**config.mk**
```make
export PLATFORM = asap7
export DESIGN_NAME = score_keeper
export DESIGN_NICKNAME = d
export VERILOG_FILES = /design/src/rtl/score_keeper.sv
export SDC_FILE = /design/constraint.sdc
export NUM_CORES = 1
export LEC_CHECK = 0
export ABC_AREA = 1
export CORE_AREA = 0.8 0.8 11.5 9
export CORNER = TC
export DETAILED_ROUTE_END_ITERATION = 16
export DIE_AREA = 0 0 12.3 9.8
export DONT_BUFFER_PORTS = 1
export PLACE_DENSITY_LB_ADDON = 0.1
export SLEW_MARGIN = 20
export SYNTH_ARGS = -nofsm -noshare
export SYNTH_HDL_FRONTEND = slang
export SYNTH_SLANG_ARGS = --single-unit
```
**constraint.sdc**
```tcl
# times in ps, capacitances in fF
create_clock -name clk -period 500 [get_ports clk]
set_input_delay 50 -clock clk [delete_from_list [all_inputs] [get_ports clk]]
set_output_delay 50 -clock clk [all_outputs]
set_load 0.5 [all_outputs]
```
**src/rtl/score_keeper.sv**
```systemverilog
// -----------------------------------------------------------------------------
// score_keeper
//
// Game-score stage that feeds the binary-to-BCD converter driving the two-digit
// seven-segment display. It counts hits, tracks lives, runs the IDLE/PLAY/OVER
// game flow and keeps a session high score. Score and high score are
// saturated at MAX_SCORE (at most 99), so the tens digit never exceeds 9.
//
// Parameters:
//   MAX_SCORE   saturation ceiling for score (1..99)
//   HIT_POINTS  points added per hit (1..MAX_SCORE)
//   START_LIVES lives loaded at game start (1..3)
//
// Ports:
//   clk         system clock, all state changes on the rising edge
//   rst_n       asynchronous, active-low reset
//   start       start/restart request (level, edge-detected internally)
//   hit         one-cycle pulse, the player scored
//   miss        one-cycle pulse, the player lost a life
//   score       current score, binary, 0..MAX_SCORE
//   high_score  best final score since reset, binary
//   lives       remaining lives
//   playing     high while in PLAY
//   game_over   high while in OVER
//   new_high    high while in OVER if the last game set a new high score
// -----------------------------------------------------------------------------
module score_keeper #(
  parameter int unsigned MAX_SCORE   = 99,
  parameter int unsigned HIT_POINTS  = 1,
  parameter int unsigned START_LIVES = 3
) (
  input  logic       clk,
  input  logic       rst_n,
  input  logic       start,
  input  logic       hit,
  input  logic       miss,
  output logic [7:0] score,
  output logic [7:0] high_score,
  output logic [1:0] lives,
  output logic       playing,
  output logic       game_over,
  output logic       new_high
);

  // 9-bit views of the parameters so the hit addition cannot wrap at 8 bits.
  localparam logic [8:0] MAX_SCORE_W   = 9'(MAX_SCORE);
  localparam logic [8:0] HIT_POINTS_W  = 9'(HIT_POINTS);
  localparam logic [1:0] START_LIVES_W = 2'(START_LIVES);

  typedef enum logic [1:0] {
    ST_IDLE = 2'b00,
    ST_PLAY = 2'b01,
    ST_OVER = 2'b10,
    ST_BAD  = 2'b11
  } state_t;

  state_t      state_q, state_d;
  logic        start_q, start_d;
  logic        armed_q, armed_d;
  logic [7:0]  score_q, score_d;
  logic [7:0]  high_q, high_d;
  logic [1:0]  lives_q, lives_d;
  logic        new_high_q, new_high_d;
  logic        playing_q, playing_d;
  logic        game_over_q, game_over_d;

  logic        start_rise;
  logic [8:0]  score_sum;
  logic [7:0]  score_sat;
  logic [7:0]  score_next;

  // Edge detect on start. armed_q stays low until start has been seen low at
  // least once after reset, so a start level held through reset release does
  // not count as a press; start_q itself still resets to 0.
  always_comb begin
    start_d    = start;
    armed_d    = armed_q | ~start;
    start_rise = start & ~start_q & armed_q;
  end

  // Saturating score update used on any PLAY cycle, including the cycle of
  // the killing miss.
  always_comb begin
    score_sum  = {1'b0, score_q} + HIT_POINTS_W;
    score_sat  = (score_sum > MAX_SCORE_W) ? MAX_SCORE_W[7:0] : score_sum[7:0];
    score_next = hit ? score_sat : score_q;
  end

  // Game flow: next state and next values of every registered output.
  always_comb begin
    state_d    = state_q;
    score_d    = score_q;
    high_d     = high_q;
    lives_d    = lives_q;
    new_high_d = new_high_q;

    case (state_q)
      ST_IDLE: begin
        if (start_rise) begin
          state_d    = ST_PLAY;
          score_d    = 8'd0;
          lives_d    = START_LIVES_W;
          new_high_d = 1'b0;
        end
      end

      ST_PLAY: begin
        score_d = score_next;
        if (miss) begin
          if (lives_q > 2'd1) begin
            lives_d = lives_q - 2'd1;
          end else begin
            // Last life gone: the high score comparison uses the score that
            // includes a hit arriving in this same cycle. A tie is not a win.
            lives_d = 2'd0;
            state_d = ST_OVER;
            if (score_next > high_q) begin
              high_d     = score_next;
              new_high_d = 1'b1;
            end else begin
              new_high_d = 1'b0;
            end
          end
        end
      end

      ST_OVER: begin
        if (start_rise) begin
          state_d    = ST_PLAY;
          score_d    = 8'd0;
          lives_d    = START_LIVES_W;
          new_high_d = 1'b0;
        end
      end

      default: begin
        // Unused encoding: fall back to IDLE with everything cleared.
        state_d    = ST_IDLE;
        score_d    = 8'd0;
        high_d     = 8'd0;
        lives_d    = 2'd0;
        new_high_d = 1'b0;
      end
    endcase

    playing_d   = (state_d == ST_PLAY);
    game_over_d = (state_d == ST_OVER);
  end

  // State and output registers.
  always_ff @(posedge clk or negedge rst_n) begin
    if (!rst_n) begin
      state_q     <= ST_IDLE;
      start_q     <= 1'b0;
      armed_q     <= 1'b0;
      score_q     <= 8'd0;
      high_q      <= 8'd0;
      lives_q     <= 2'd0;
      new_high_q  <= 1'b0;
      playing_q   <= 1'b0;
      game_over_q <= 1'b0;
    end else begin
      state_q     <= state_d;
      start_q     <= start_d;
      armed_q     <= armed_d;
      score_q     <= score_d;
      high_q      <= high_d;
      lives_q     <= lives_d;
      new_high_q  <= new_high_d;
      playing_q   <= playing_d;
      game_over_q <= game_over_d;
    end
  end

  assign score      = score_q;
  assign high_score = high_q;
  assign lives      = lives_q;
  assign playing    = playing_q;
  assign game_over  = game_over_q;
  assign new_high   = new_high_q;

endmodule

```
Word level (Yosys, flattened, before mapping)
Cells that the tools add are included.
- add/sub/neg operators: 2
- $lt $le $gt $ge: 3
- eq/ne operators: 8
- mux-type cells: 21
- bitwise gates (word level): 6
- reduce and logical (&&, ||, !) cells: 5
- operators by type and width (kind ; count):
    2-to-1 mux 8 bit ; 6
    one-hot mux 8 bit (2 select lines) ; 2
    2-to-1 mux 2 bit ; 6
    adder 8 x 1 -> 9 bit, second input constant ; 1
    > comparator 9 x 7 -> 1 bit, second input constant ; 1
    > comparator 8 bit ; 1
    one-hot mux 2 bit (2 select lines) ; 2
    inequality test 2 bit, second input constant ; 3
    equality test 2 x 1 -> 1 bit, second input constant ; 2
    equality test 2 bit, second input constant ; 2
    2-to-1 mux 1 bit ; 4
    AND reduction 4 bit ; 1
    NOT 1 bit ; 3
    AND reduction 3 bit ; 1
    bitwise AND 1 bit ; 2
    > comparator 2 x 1 -> 1 bit, second input constant ; 1
    zero test 2 bit ; 1
    inequality test 2 x 1 -> 1 bit, second input constant ; 1
    one-hot mux 1 bit (2 select lines) ; 1
    AND reduction 2 bit ; 1
    OR reduction 2 bit ; 1
    subtractor 2 x 1 -> 2 bit, second input constant ; 1
    OR 1 bit ; 1
- flip-flop bits (word level): 25
- input port bits: 5
- word-level logic and storage cells: 54

Logic depth before layout (Yosys ltp)
Gate-level depths: netlist of run 1.
- word-level depth: 9
- gate-level depth with buffers: 18
- depth with buffers taken out: 17

Least setup slack after synthesis of run 1
OpenSTA, ideal clock, no wires.
- kind: register to register
- from: register score_q[2] (netlist: score[2])
- to: register high_q[0] (netlist: high_score[0])
- setup time: 22.7 ps
- data arrival time: 371.6 ps
- required time: 477.3 ps
- slack: 105.7 ps
- cell stages (with the launch flop): 14
- cells stage by stage: DFFASRHQNx1 -> NOR2x1 -> NAND3x1 -> XOR2x2 -> NAND2x1 -> OAI21x1 -> AOI21x1 -> XOR2x1 -> NOR2x2 -> AOI21x1 -> OAI21x1 -> AOI21x1 -> OAI21x1 -> NAND2x2
- word-level cells in the longest chain between the ends: 8
- elaborated cells on any way between the ends: 11
- RTL lines (what ; line ; text):
    start: declaration ; 60 ; logic [7:0] score_q, score_d;
    start signal: assignment ; 166 ; score_q <= score_d;
    adder 8 x 1 -> 9 bit ; 84 ; score_sum = {1'b0, score_q} + HIT_POINTS_W;
    > comparator 9 x 7 -> 1 bit ; 85 ; score_sat = (score_sum > MAX_SCORE_W) ? MAX_SCORE_W[7:0] : score_sum[7:0];
    2-to-1 mux 8 bit ; 85 ;
    2-to-1 mux 8 bit (*) ; 86 ; score_next = hit ? score_sat : score_q;
    parallel branches: the longest is 4 deep, another holds > comparator 8 bit ; - ;
    end signal: assignment ; 167 ; high_q <= high_d;
    end: declaration ; 61 ; logic [7:0] high_q, high_d;
Every way passes the cells marked *. The select of a mux whose other input is x is not followed.
A chain may end at the register's enable or synchronous reset.

Worst setup path in the final report of run 1
- from: register score_q[2] (netlist: score[2])
- to: register high_q[5] (netlist: high_score[5])
The elaborated chain is that of the path after synthesis.

==> impl_metrics.py, run 1 <==
metrics = {
    "setup_path": {
        "critical_path.top_delay_family": "simple AND/OR/NAND/NOR gates",
        "cp_max_fo": 8,
        "crit_required_ps": 538,
        "worstReg2RegEnd": "high_score[5]",
        "reg2regPathDepth": 16,
        "crit_slowest_cell": "DFFASRHQNx1",
        "worstPathCellList": "NOR2x1 > NAND3x1 > OAI21x1 > NAND2x2 > INVx1 > OAI22x1 > NAND2x1 > INVx1 > NOR2x1 > NAND2x1 > NOR2x2 > NAND2x1 > NOR2x1 > OAI21x1 > NAND3x1 > NAND2x2",
        "cp_slowest_stage_delay_ps": 77,
        "regToRegStartpoint": "score[2]",
        "worstPathBufferInverterCount": 2,
        "crit_path_end_kind": "flip-flop",
        "r2r_setup_slack_ps": 52,
        "arrival_ps": 485,
        "critical_path_class": "reg2reg",
        "cp_num_cells": 16,
        "crit_path_start_kind": "flip-flop",
    },
    "timing": {
        "post-route-period-util_pct": 89.5,
        "finalWorstSetupSlack_ps": 52.4,
        "rsz0062_at_grt": "no",
        "report.final.setup_viol": 0,
        "timing.fmax_mhz": 2230,
        "hold_viol": 0,
        "min_period_ps": 448,
        "fin_setup_tns_ps": 0,
        "final-max-slew-violation-count": 0,
        "tightest_slew_ps": 108,
        "slew_headroom_pct": 66.2,
        "fin_worst_skew_ps": 2.45,
    },
    "routing": {
        "viasPerCell": 5.75,
        "drt_iter0_drc": 14,
        "routed_wl_um": 501,
        "drtAntennaViolNets": 0,
        "dr.pass1.iters": 2,
        "vias": 1678,
        "drc": 0,
        "avgRoutedWirePerCell_um": 1.72,
    },
    "grt": {
        "grt_pass1_vias": 1538,
        "grt_first_pass_wirelength_um": 799,
        "grt_overflow_total": 0,
        "use_m3_pct": 8.68,
        "use_m4_pct": 2.17,
        "grt_most_used_layer": "M2",
        "grt_max_degree": 24,
        "grtUsageTotal_pct": 5.32,
        "grtUsagem2_pct": 13.9,
    },
    "final_layout": {
        "area_growth_pct": 10.7,
        "final_area_um2": 29.4,
        "fin_nets": 238,
        "layout-drive-gt1-share_pct": 24.1,
        "final_util_pct": 34.1,
        "diodes": 0,
    },
    "cts": {
        "clockRootBuffer": "BUFx4",
        "cts_buffers": 3,
        "cts_tree": "built",
        "clkTransAtPathRegs_ps": 26,
        "cts_sinks": 23,
        "cts-resized-gates": 0,
        "cts_max_level": 1,
        "clk_latency_ps": 53,
        "cts_max_path_buffers": 2,
    },
    "synth": {
        "synthTopCellsByArea": "DFFASRHQNx1 (33%), OAI21x1 (7.5%), XOR2x2 (6.6%)",
        "synth_ff_type": "DFFASRHQNx1",
        "yosysSeqAreaShare_pct": 32.8,
        "synth_cells": 206,
        "synthArstFlopShare_pct": 100,
        "synthTopCellsByCount": "INVx1 (30), DFFASRHQNx1 (23), NOR2x1 (20), NAND2x1 (17), OAI21x1 (17)",
        "synth_warnings": 1,
        "ys_types": 23,
        "synth.avg_cell_area_um2": 0.129,
        "synth.most_common_cell": "INVx1",
        "synth_area_um2": 26.6,
        "ys_ff_latch": 23,
        "synth_top_area_share_pct": 32.8,
        "yosysTopAreaCell": "DFFASRHQNx1",
    },
    "floorplanning": {
        "fp.coreArea_um2": 86.2,
        "die_x_um": 12.3,
        "die_area_um2": 121,
        "io-pin-count": 26,
        "initial_core_util_pct": 30.8,
        "rows": 30,
        "die_h_um": 9.80,
    },
    "worst_hold_path": {
        "hold_class": "in2async",
    },
    "run": {
        "cap_violations": 0,
    },
    "placed_design": {
        "pre_cts_slack_ps": 51.5,
        "hpwlAfterDp_um": 403,
        "io_buffers": 0,
        "placed_area_um2": 28.8,
        "place.gp.congestion": 0.545,
    },
    "power": {
        "p_leak_nw": 21.3,
        "power.total_mw": 0.295,
        "irDropWorstVdd_uv": 2490,
        "cellPowerDensity_nw_per_um2": 10000,
    },
    "run_status": {
        "status": "complete, no violations",
    },
}
-- cells by family after synthesis --
logic type      Yosys count  synth area share, %
simple gates             75                 30.3
compound gates           48                 19.6
buf+inv                  47                 9.77
flops                    23                 32.8
xor+xnor                 12                 7.30
other cells               1                0.165
-- worst max path at each step --
stage	slack (ps)	end	from
floorplan	106	high_score[0]	score[2]
global placement	49	high_score[5]	score[2]
detailed placement	51	high_score[5]	score[2]
CTS	51	high_score[5]	score[2]
global route	31	high_score[0]	score[2]
finish	52	high_score[5]	score[2]
-- registers in the layout (all words and copies together) (netlist names) --
register    count
playing         1
state_q         1
new_high        1
armed_q         1
high_score      8
lives           2
score           8
start_q         1
-- repair_timing --
action | CTS | global route
hold buffers | 3 | 0
endpoints found under the hold margin | 25 | 0
setup buffers | 0 | 0
endpoints found under the setup margin | 0 | 0
-- report_power, final --
| part | leakage, nW | internal (mW) | switching [mW] | total [mW] |
|---|---|---|---|---|
| Sequential | 3.58 | 0.0575 | 0.0123 | 0.0699 |
| Combinational | 17.3 | 0.0650 | 0.129 | 0.194 |
| Clock | 0.426 | 0.0129 | 0.0173 | 0.0303 |
-- layer usage --
metal / vias to the layer above / routed length, µm / part of all wire, %
M1: 666 / - / -
M2: 928 / 244 / 49
M3: 68 / 198 / 40
M4: 16 / 37 / 7.4
M5: 0 / 21 / 4.2
M6: 0 / 0 / 0
M7: - / 0 / 0
-- cell usage in the layout (no fill, tap or decap), drive strengths merged --
master	count
DFFASRHQN	23
INV	44
AND2	7
NAND2	26
AND3	5
OAI21	17
OAI22	1
NAND3	10
AO21	15
TIEHI	23
OR3	3
NOR2	24
AOI21	11
OA22	2
BUF	7
OA21	2
XOR2	12
-- area by class of cell --
| class | count | area, µm² |
|---|---|---|
| Fill cell | 454 | 56.8 |
| Multi-Input combinational cell | 135 | 15.2 |
| Sequential cell | 23 | 8.72 |
| Inverter | 44 | 2.13 |
| Tap cell | 60 | 1.75 |
| Tie cell | 23 | 1.01 |
| Clock buffer | 4 | 0.379 |
| Timing Repair Buffer | 3 | 0.219 |
-- through the flow --
stage	hold slack (ps)	std cells
after floorplan	28.8	228
after global placement	29.4	285
after detailed placement	29.4	285
after CTS	11.0	292
after global routing	10.9	292
final	10.0	292
Note: power is estimated with default switching activity, not from simulation.
==> inputs of run 2 (changes only) <==
--- a/config.mk
+++ b/config.mk
@@ -12,6 +12,7 @@
 export DIE_AREA = 0 0 12.3 9.8
 export DONT_BUFFER_PORTS = 1
 export PLACE_DENSITY_LB_ADDON = 0.1
+export REMOVE_ABC_BUFFERS = 1
 export SLEW_MARGIN = 20
 export SYNTH_ARGS = -nofsm -noshare
 export SYNTH_HDL_FRONTEND = slang
==> impl_metrics.py, run 2 (same netlist as run 1, synthesis figures left out) <==
metrics = {
    "power": {
        "power.total_mw": 0.295,
        "cellPowerDensity_nw_per_um2": 10000,
        "irDropWorstVdd_uv": 3210,
        "p_leak_nw": 21.3,
    },
    "setup_path": {
        "worstPathBufferInverterCount": 0,
        "critical_path_class": "reg2reg",
        "crit_path_end_kind": "flip-flop",
        "crit_path_start_kind": "flip-flop",
        "critical_path.top_delay_family": "simple AND/OR/NAND/NOR gates",
        "cp_max_fo": 8,
        "worstPathCellList": "NOR2x1 > NAND3x1 > XOR2x2 > NAND2x1 > OAI21x1 > AOI21x1 > XOR2x1 > NOR2x2 > NAND2x1 > NOR2x1 > OAI21x1 > NAND3x1 > NAND2x2",
        "crit_required_ps": 538,
        "cp_slowest_stage_delay_ps": 77,
        "crit_slowest_cell": "DFFASRHQNx1",
        "arrival_ps": 478,
    },
    "grt": {
        "grt_pass1_vias": 1536,
        "grtUsageTotal_pct": 5.46,
        "grt_max_degree": 24,
        "grt_overflow_total": 0,
        "grt_first_pass_wirelength_um": 823,
    },
    "timing": {
        "hold_viol": 0,
        "final-max-slew-violation-count": 0,
        "slew_headroom_pct": 66.5,
        "min_period_ps": 440,
        "fin_worst_skew_ps": 2.72,
        "fin_setup_tns_ps": 0,
        "report.final.setup_viol": 0,
        "post-route-period-util_pct": 88.1,
        "timing.fmax_mhz": 2270,
        "tightest_slew_ps": 107,
        "rsz0062_at_grt": "no",
    },
    "floorplanning": {
        "initial_core_util_pct": 30.8,
        "rows": 30,
        "fp.coreArea_um2": 86.2,
        "io-pin-count": 26,
        "die_area_um2": 121,
        "die_x_um": 12.3,
        "die_h_um": 9.80,
    },
    "placed_design": {
        "placed_area_um2": 28.8,
        "hpwlAfterDp_um": 414,
        "io_buffers": 0,
        "place.gp.congestion": 0.527,
        "dpl.cell_count": 285,
    },
    "cts": {
        "cts_sinks": 23,
        "cts_tree": "built",
        "cts_buffers": 3,
        "clk_latency_ps": 54,
        "clkTransAtPathRegs_ps": 26,
        "cts_max_level": 1,
        "cts_max_path_buffers": 2,
        "clockRootBuffer": "BUFx4",
    },
    "routing": {
        "viasPerCell": 5.87,
        "avgRoutedWirePerCell_um": 1.75,
        "m3_length_um": 210,
        "vias": 1713,
        "drtAntennaViolNets": 0,
        "routed_wl_um": 512,
        "drc": 0,
        "drt_iter0_drc": 21,
        "dr.pass1.iters": 3,
        "wl_m4_um": 45,
        "wl_m2_um": 237,
    },
    "final_layout": {
        "layout-drive-gt1-share_pct": 24.1,
        "area_growth_pct": 10.7,
        "diodes": 0,
        "final_common_cell": "INVx1",
        "layout_common_cells": "INVx1 (30), DFFASRHQNx1 (23), TIEHIx1 (23), NOR2x1 (20)",
        "final_area_um2": 29.4,
        "final_util_pct": 34.1,
        "instances_no_fill": 292,
        "fin_nets": 238,
    },
    "run": {
        "cap_violations": 0,
    },
    "run_status": {
        "status": "complete, no violations",
    },
    "worst_hold_path": {
        "hold_class": "in2async",
    },
}
run 2: cell counts in the layout (fill, tap and decap cells not counted):
Identical to the previous run, type by type.
run 2: area by class of cell:
cell class,count,area (µm²)
inverter,44,2.13
tap,60,1.75
clock buffer,4,0.379
tie,23,1.01
sequential,23,8.72
multi-input combinational,135,15.2
timing repair buffer,3,0.219
fill,443,56.8
run 2: final timing paths:
kind	start	endpoint	slack (ps)	cells past startpoint
setup / recovery	score[2]	high_score[7]	60	13
hold / removal	rst_n	high_score[5]	9	1
setup reg to reg	score[2]	high_score[7]	60	13
hold reg to reg	armed_q	armed_q	55	1
max in group asynchronous	rst_n	score[4]	468	1
min in group clk	start	start_q	13	2
run 2: per-layer routing:
layer | share of wire [%] | vias up | global-route usage (%)
M1 | - | 666 | -
M2 | 46 | 958 | 13.6
M3 | 41 | 71 | 9.16
M4 | 8.8 | 18 | 2.81
M5 | 3.7 | 0 | 1.34
M6 | 0 | 0 | 0
M7 | 0 | - | 0
run 2: through the flow:
stage	setup WS, ps	hold slack, ps
after floorplan	85.0	28.8
after global placement	50.8	29.4
after detailed placement	55.9	29.4
after CTS	54.9	9.30
after global routing	36.0	10.1
final	59.7	8.91
run 2: timing repair:
action,in CTS,in global routing
resized for setup,0,0
setup buffers,0,0
hold buffers,3,0
endpoints found under the hold margin,25,0
run 2: power breakdown:
part / leakage (nW) / switching, mW / internal, mW
Combinational: 17.3 / 0.130 / 0.0650
Clock: 0.426 / 0.0175 / 0.0129
Sequential: 3.58 / 0.0124 / 0.0575
Total: 21.3 / 0.160 / 0.135
==> inputs of run 3 (changes only) <==
--- a/config.mk
+++ b/config.mk
@@ -6,11 +6,12 @@
 export NUM_CORES = 1
 export LEC_CHECK = 0
 export ABC_AREA = 1
-export CORE_AREA = 0.8 0.8 11.5 9
+export CORE_AREA = 0.8 0.8 12.7 8.2
 export CORNER = TC
 export DETAILED_ROUTE_END_ITERATION = 16
-export DIE_AREA = 0 0 12.3 9.8
+export DIE_AREA = 0 0 13.5 9
 export DONT_BUFFER_PORTS = 1
+export HOLD_SLACK_MARGIN = 15.0
 export PLACE_DENSITY_LB_ADDON = 0.1
 export REMOVE_ABC_BUFFERS = 1
 export SLEW_MARGIN = 20
==> impl_metrics.py, run 3 (same netlist as run 1, synthesis figures left out) <==
metrics = {
    "cts": {
        "cts_setup_buffers": 0,
        "cts-resized-gates": 0,
        "cts_hold_buf": 6,
        "cts_max_level": 1,
        "clkTransAtPathRegs_ps": 27,
        "cts_max_path_buffers": 2,
        "cts_buffers": 3,
        "cts_tree": "built",
        "cts_sinks": 23,
        "clockRootBuffer": "BUFx4",
        "clk_latency_ps": 55,
    },
    "timing": {
        "report.final.setup_viol": 0,
        "timing.fmax_mhz": 2180,
        "final-max-slew-violation-count": 0,
        "min_period_ps": 459,
        "rsz0062_at_grt": "no",
        "finalWorstSetupSlack_ps": 40.7,
        "post-route-period-util_pct": 91.9,
        "fin_worst_skew_ps": 3.75,
        "slew_headroom_pct": 64.2,
        "fin_setup_tns_ps": 0,
        "hold_viol": 0,
        "tightest_slew_ps": 115,
    },
    "placed_design": {
        "io_buffers": 0,
        "hpwlAfterDp_um": 430,
        "place.gp.congestion": 0.548,
        "pre_cts_slack_ps": 40.9,
        "placed_area_um2": 28.6,
    },
    "routing": {
        "viasPerCell": 5.93,
        "drc": 0,
        "drtAntennaViolNets": 0,
        "avgRoutedWirePerCell_um": 1.87,
        "dr.pass1.iters": 2,
        "routed_wl_um": 539,
        "vias": 1713,
        "drt_iter0_drc": 23,
    },
    "floorplanning": {
        "fp.coreArea_um2": 86.6,
        "io-pin-count": 26,
        "die_h_um": 9,
        "die_x_um": 13.5,
        "rows": 27,
        "initial_core_util_pct": 30.7,
        "die_area_um2": 122,
    },
    "setup_path": {
        "critical_path_class": "reg2reg",
        "cp_slowest_stage_delay_ps": 77,
        "crit_path_end_kind": "flip-flop",
        "crit_path_start_kind": "flip-flop",
        "arrival_ps": 496,
        "cp_max_fo": 8,
        "worstPathCellList": "NOR2x1 > NAND3x1 > XOR2x2 > NAND2x1 > OAI21x1 > AOI21x1 > XOR2x1 > NOR2x2 > NAND2x1 > NOR2x1 > OAI21x1 > NAND3x1 > NAND2x2",
        "worstPathBufferInverterCount": 0,
        "critical_path.top_delay_family": "simple AND/OR/NAND/NOR gates",
        "crit_required_ps": 537,
        "crit_slowest_cell": "DFFASRHQNx1",
    },
    "grt": {
        "grt_first_pass_wirelength_um": 862,
        "grt_overflow_total": 0,
        "grt_pass1_vias": 1544,
        "grt_max_degree": 24,
        "grtUsageTotal_pct": 6.03,
    },
    "worst_hold_path": {
        "hold_class": "in2reg",
    },
    "power": {
        "p_leak_nw": 21.5,
        "cellPowerDensity_nw_per_um2": 10200,
        "irDropWorstVdd_uv": 1590,
    },
    "run_status": {
        "status": "complete, no violations",
    },
    "final_layout": {
        "area_growth_pct": 10.9,
        "seqCellArea_um2": 8.72,
        "final_area_um2": 29.5,
        "final_common_cell": "INVx1",
        "fill_cells": 439,
        "layout_common_cells": "INVx1 (30), DFFASRHQNx1 (23), TIEHIx1 (23), NOR2x1 (20)",
        "final_util_pct": 34.0,
        "layout-drive-gt1-share_pct": 25.1,
        "diodes": 0,
        "fin_nets": 241,
        "multi_input_area_um2": 15.2,
    },
    "run": {
        "cap_violations": 0,
    },
}
==> run 3: cell types whose count changed in the layout (fill, tap and decap cells not counted) <==
cell	delta
BUFx2	+3
==> run 3: path summary, 6_finish.rpt <==
check,slack (ps),cells past startpoint,endpoint,startpoint
setup / recovery,41,13,high_score[0],score[2]
min in group asynchronous,24,2,lives[0],rst_n
hold / removal,20,3,armed_q,start
max in group asynchronous,451,2,score[5],rst_n
hold reg to reg,55,1,armed_q,armed_q
setup reg to reg,41,13,high_score[0],score[2]
==> run 3: cell type report <==
class                      count  area share [%]
tap                           54            5.35
inverter                      44            7.23
timing repair buffer           6            1.49
sequential                    23            29.6
tie                           23            3.42
clock buffer                   4            1.29
multi-input combinational    135            51.6
==> run 3: power by group <==
group / internal, mW / switching (mW) / leakage (nW)
clock: 0.0129 / 0.0176 / 0.426
sequential: 0.0575 / 0.0126 / 3.58
combinational: 0.0653 / 0.134 / 17.5
==> run 3: worst min-delay path, delay by kind of cell <==
kind	cells	cell delay (ps)
simple gates	1	9
buf+inv	2	32
==> run 3: metrics by stage <==
step	hold slack [ps]	cells	power, mW
floorplan	28.8	225	0.246
global placement	29.4	279	0.272
detailed placement	29.3	279	0.271
CTS	18.0	289	0.303
global route	17.5	289	0.317
finish	20.3	289	0.300
==> run 3: per-layer routing <==
layer  vias up  routed length [µm]  GRT usage, %
M3          72                 208          9.62
M2         951                 268          15.9
M6           0                   0             0
M5           0                  16          1.09
M1         672                   -             -
M7           -                   0             0
M4          18                  46          2.99
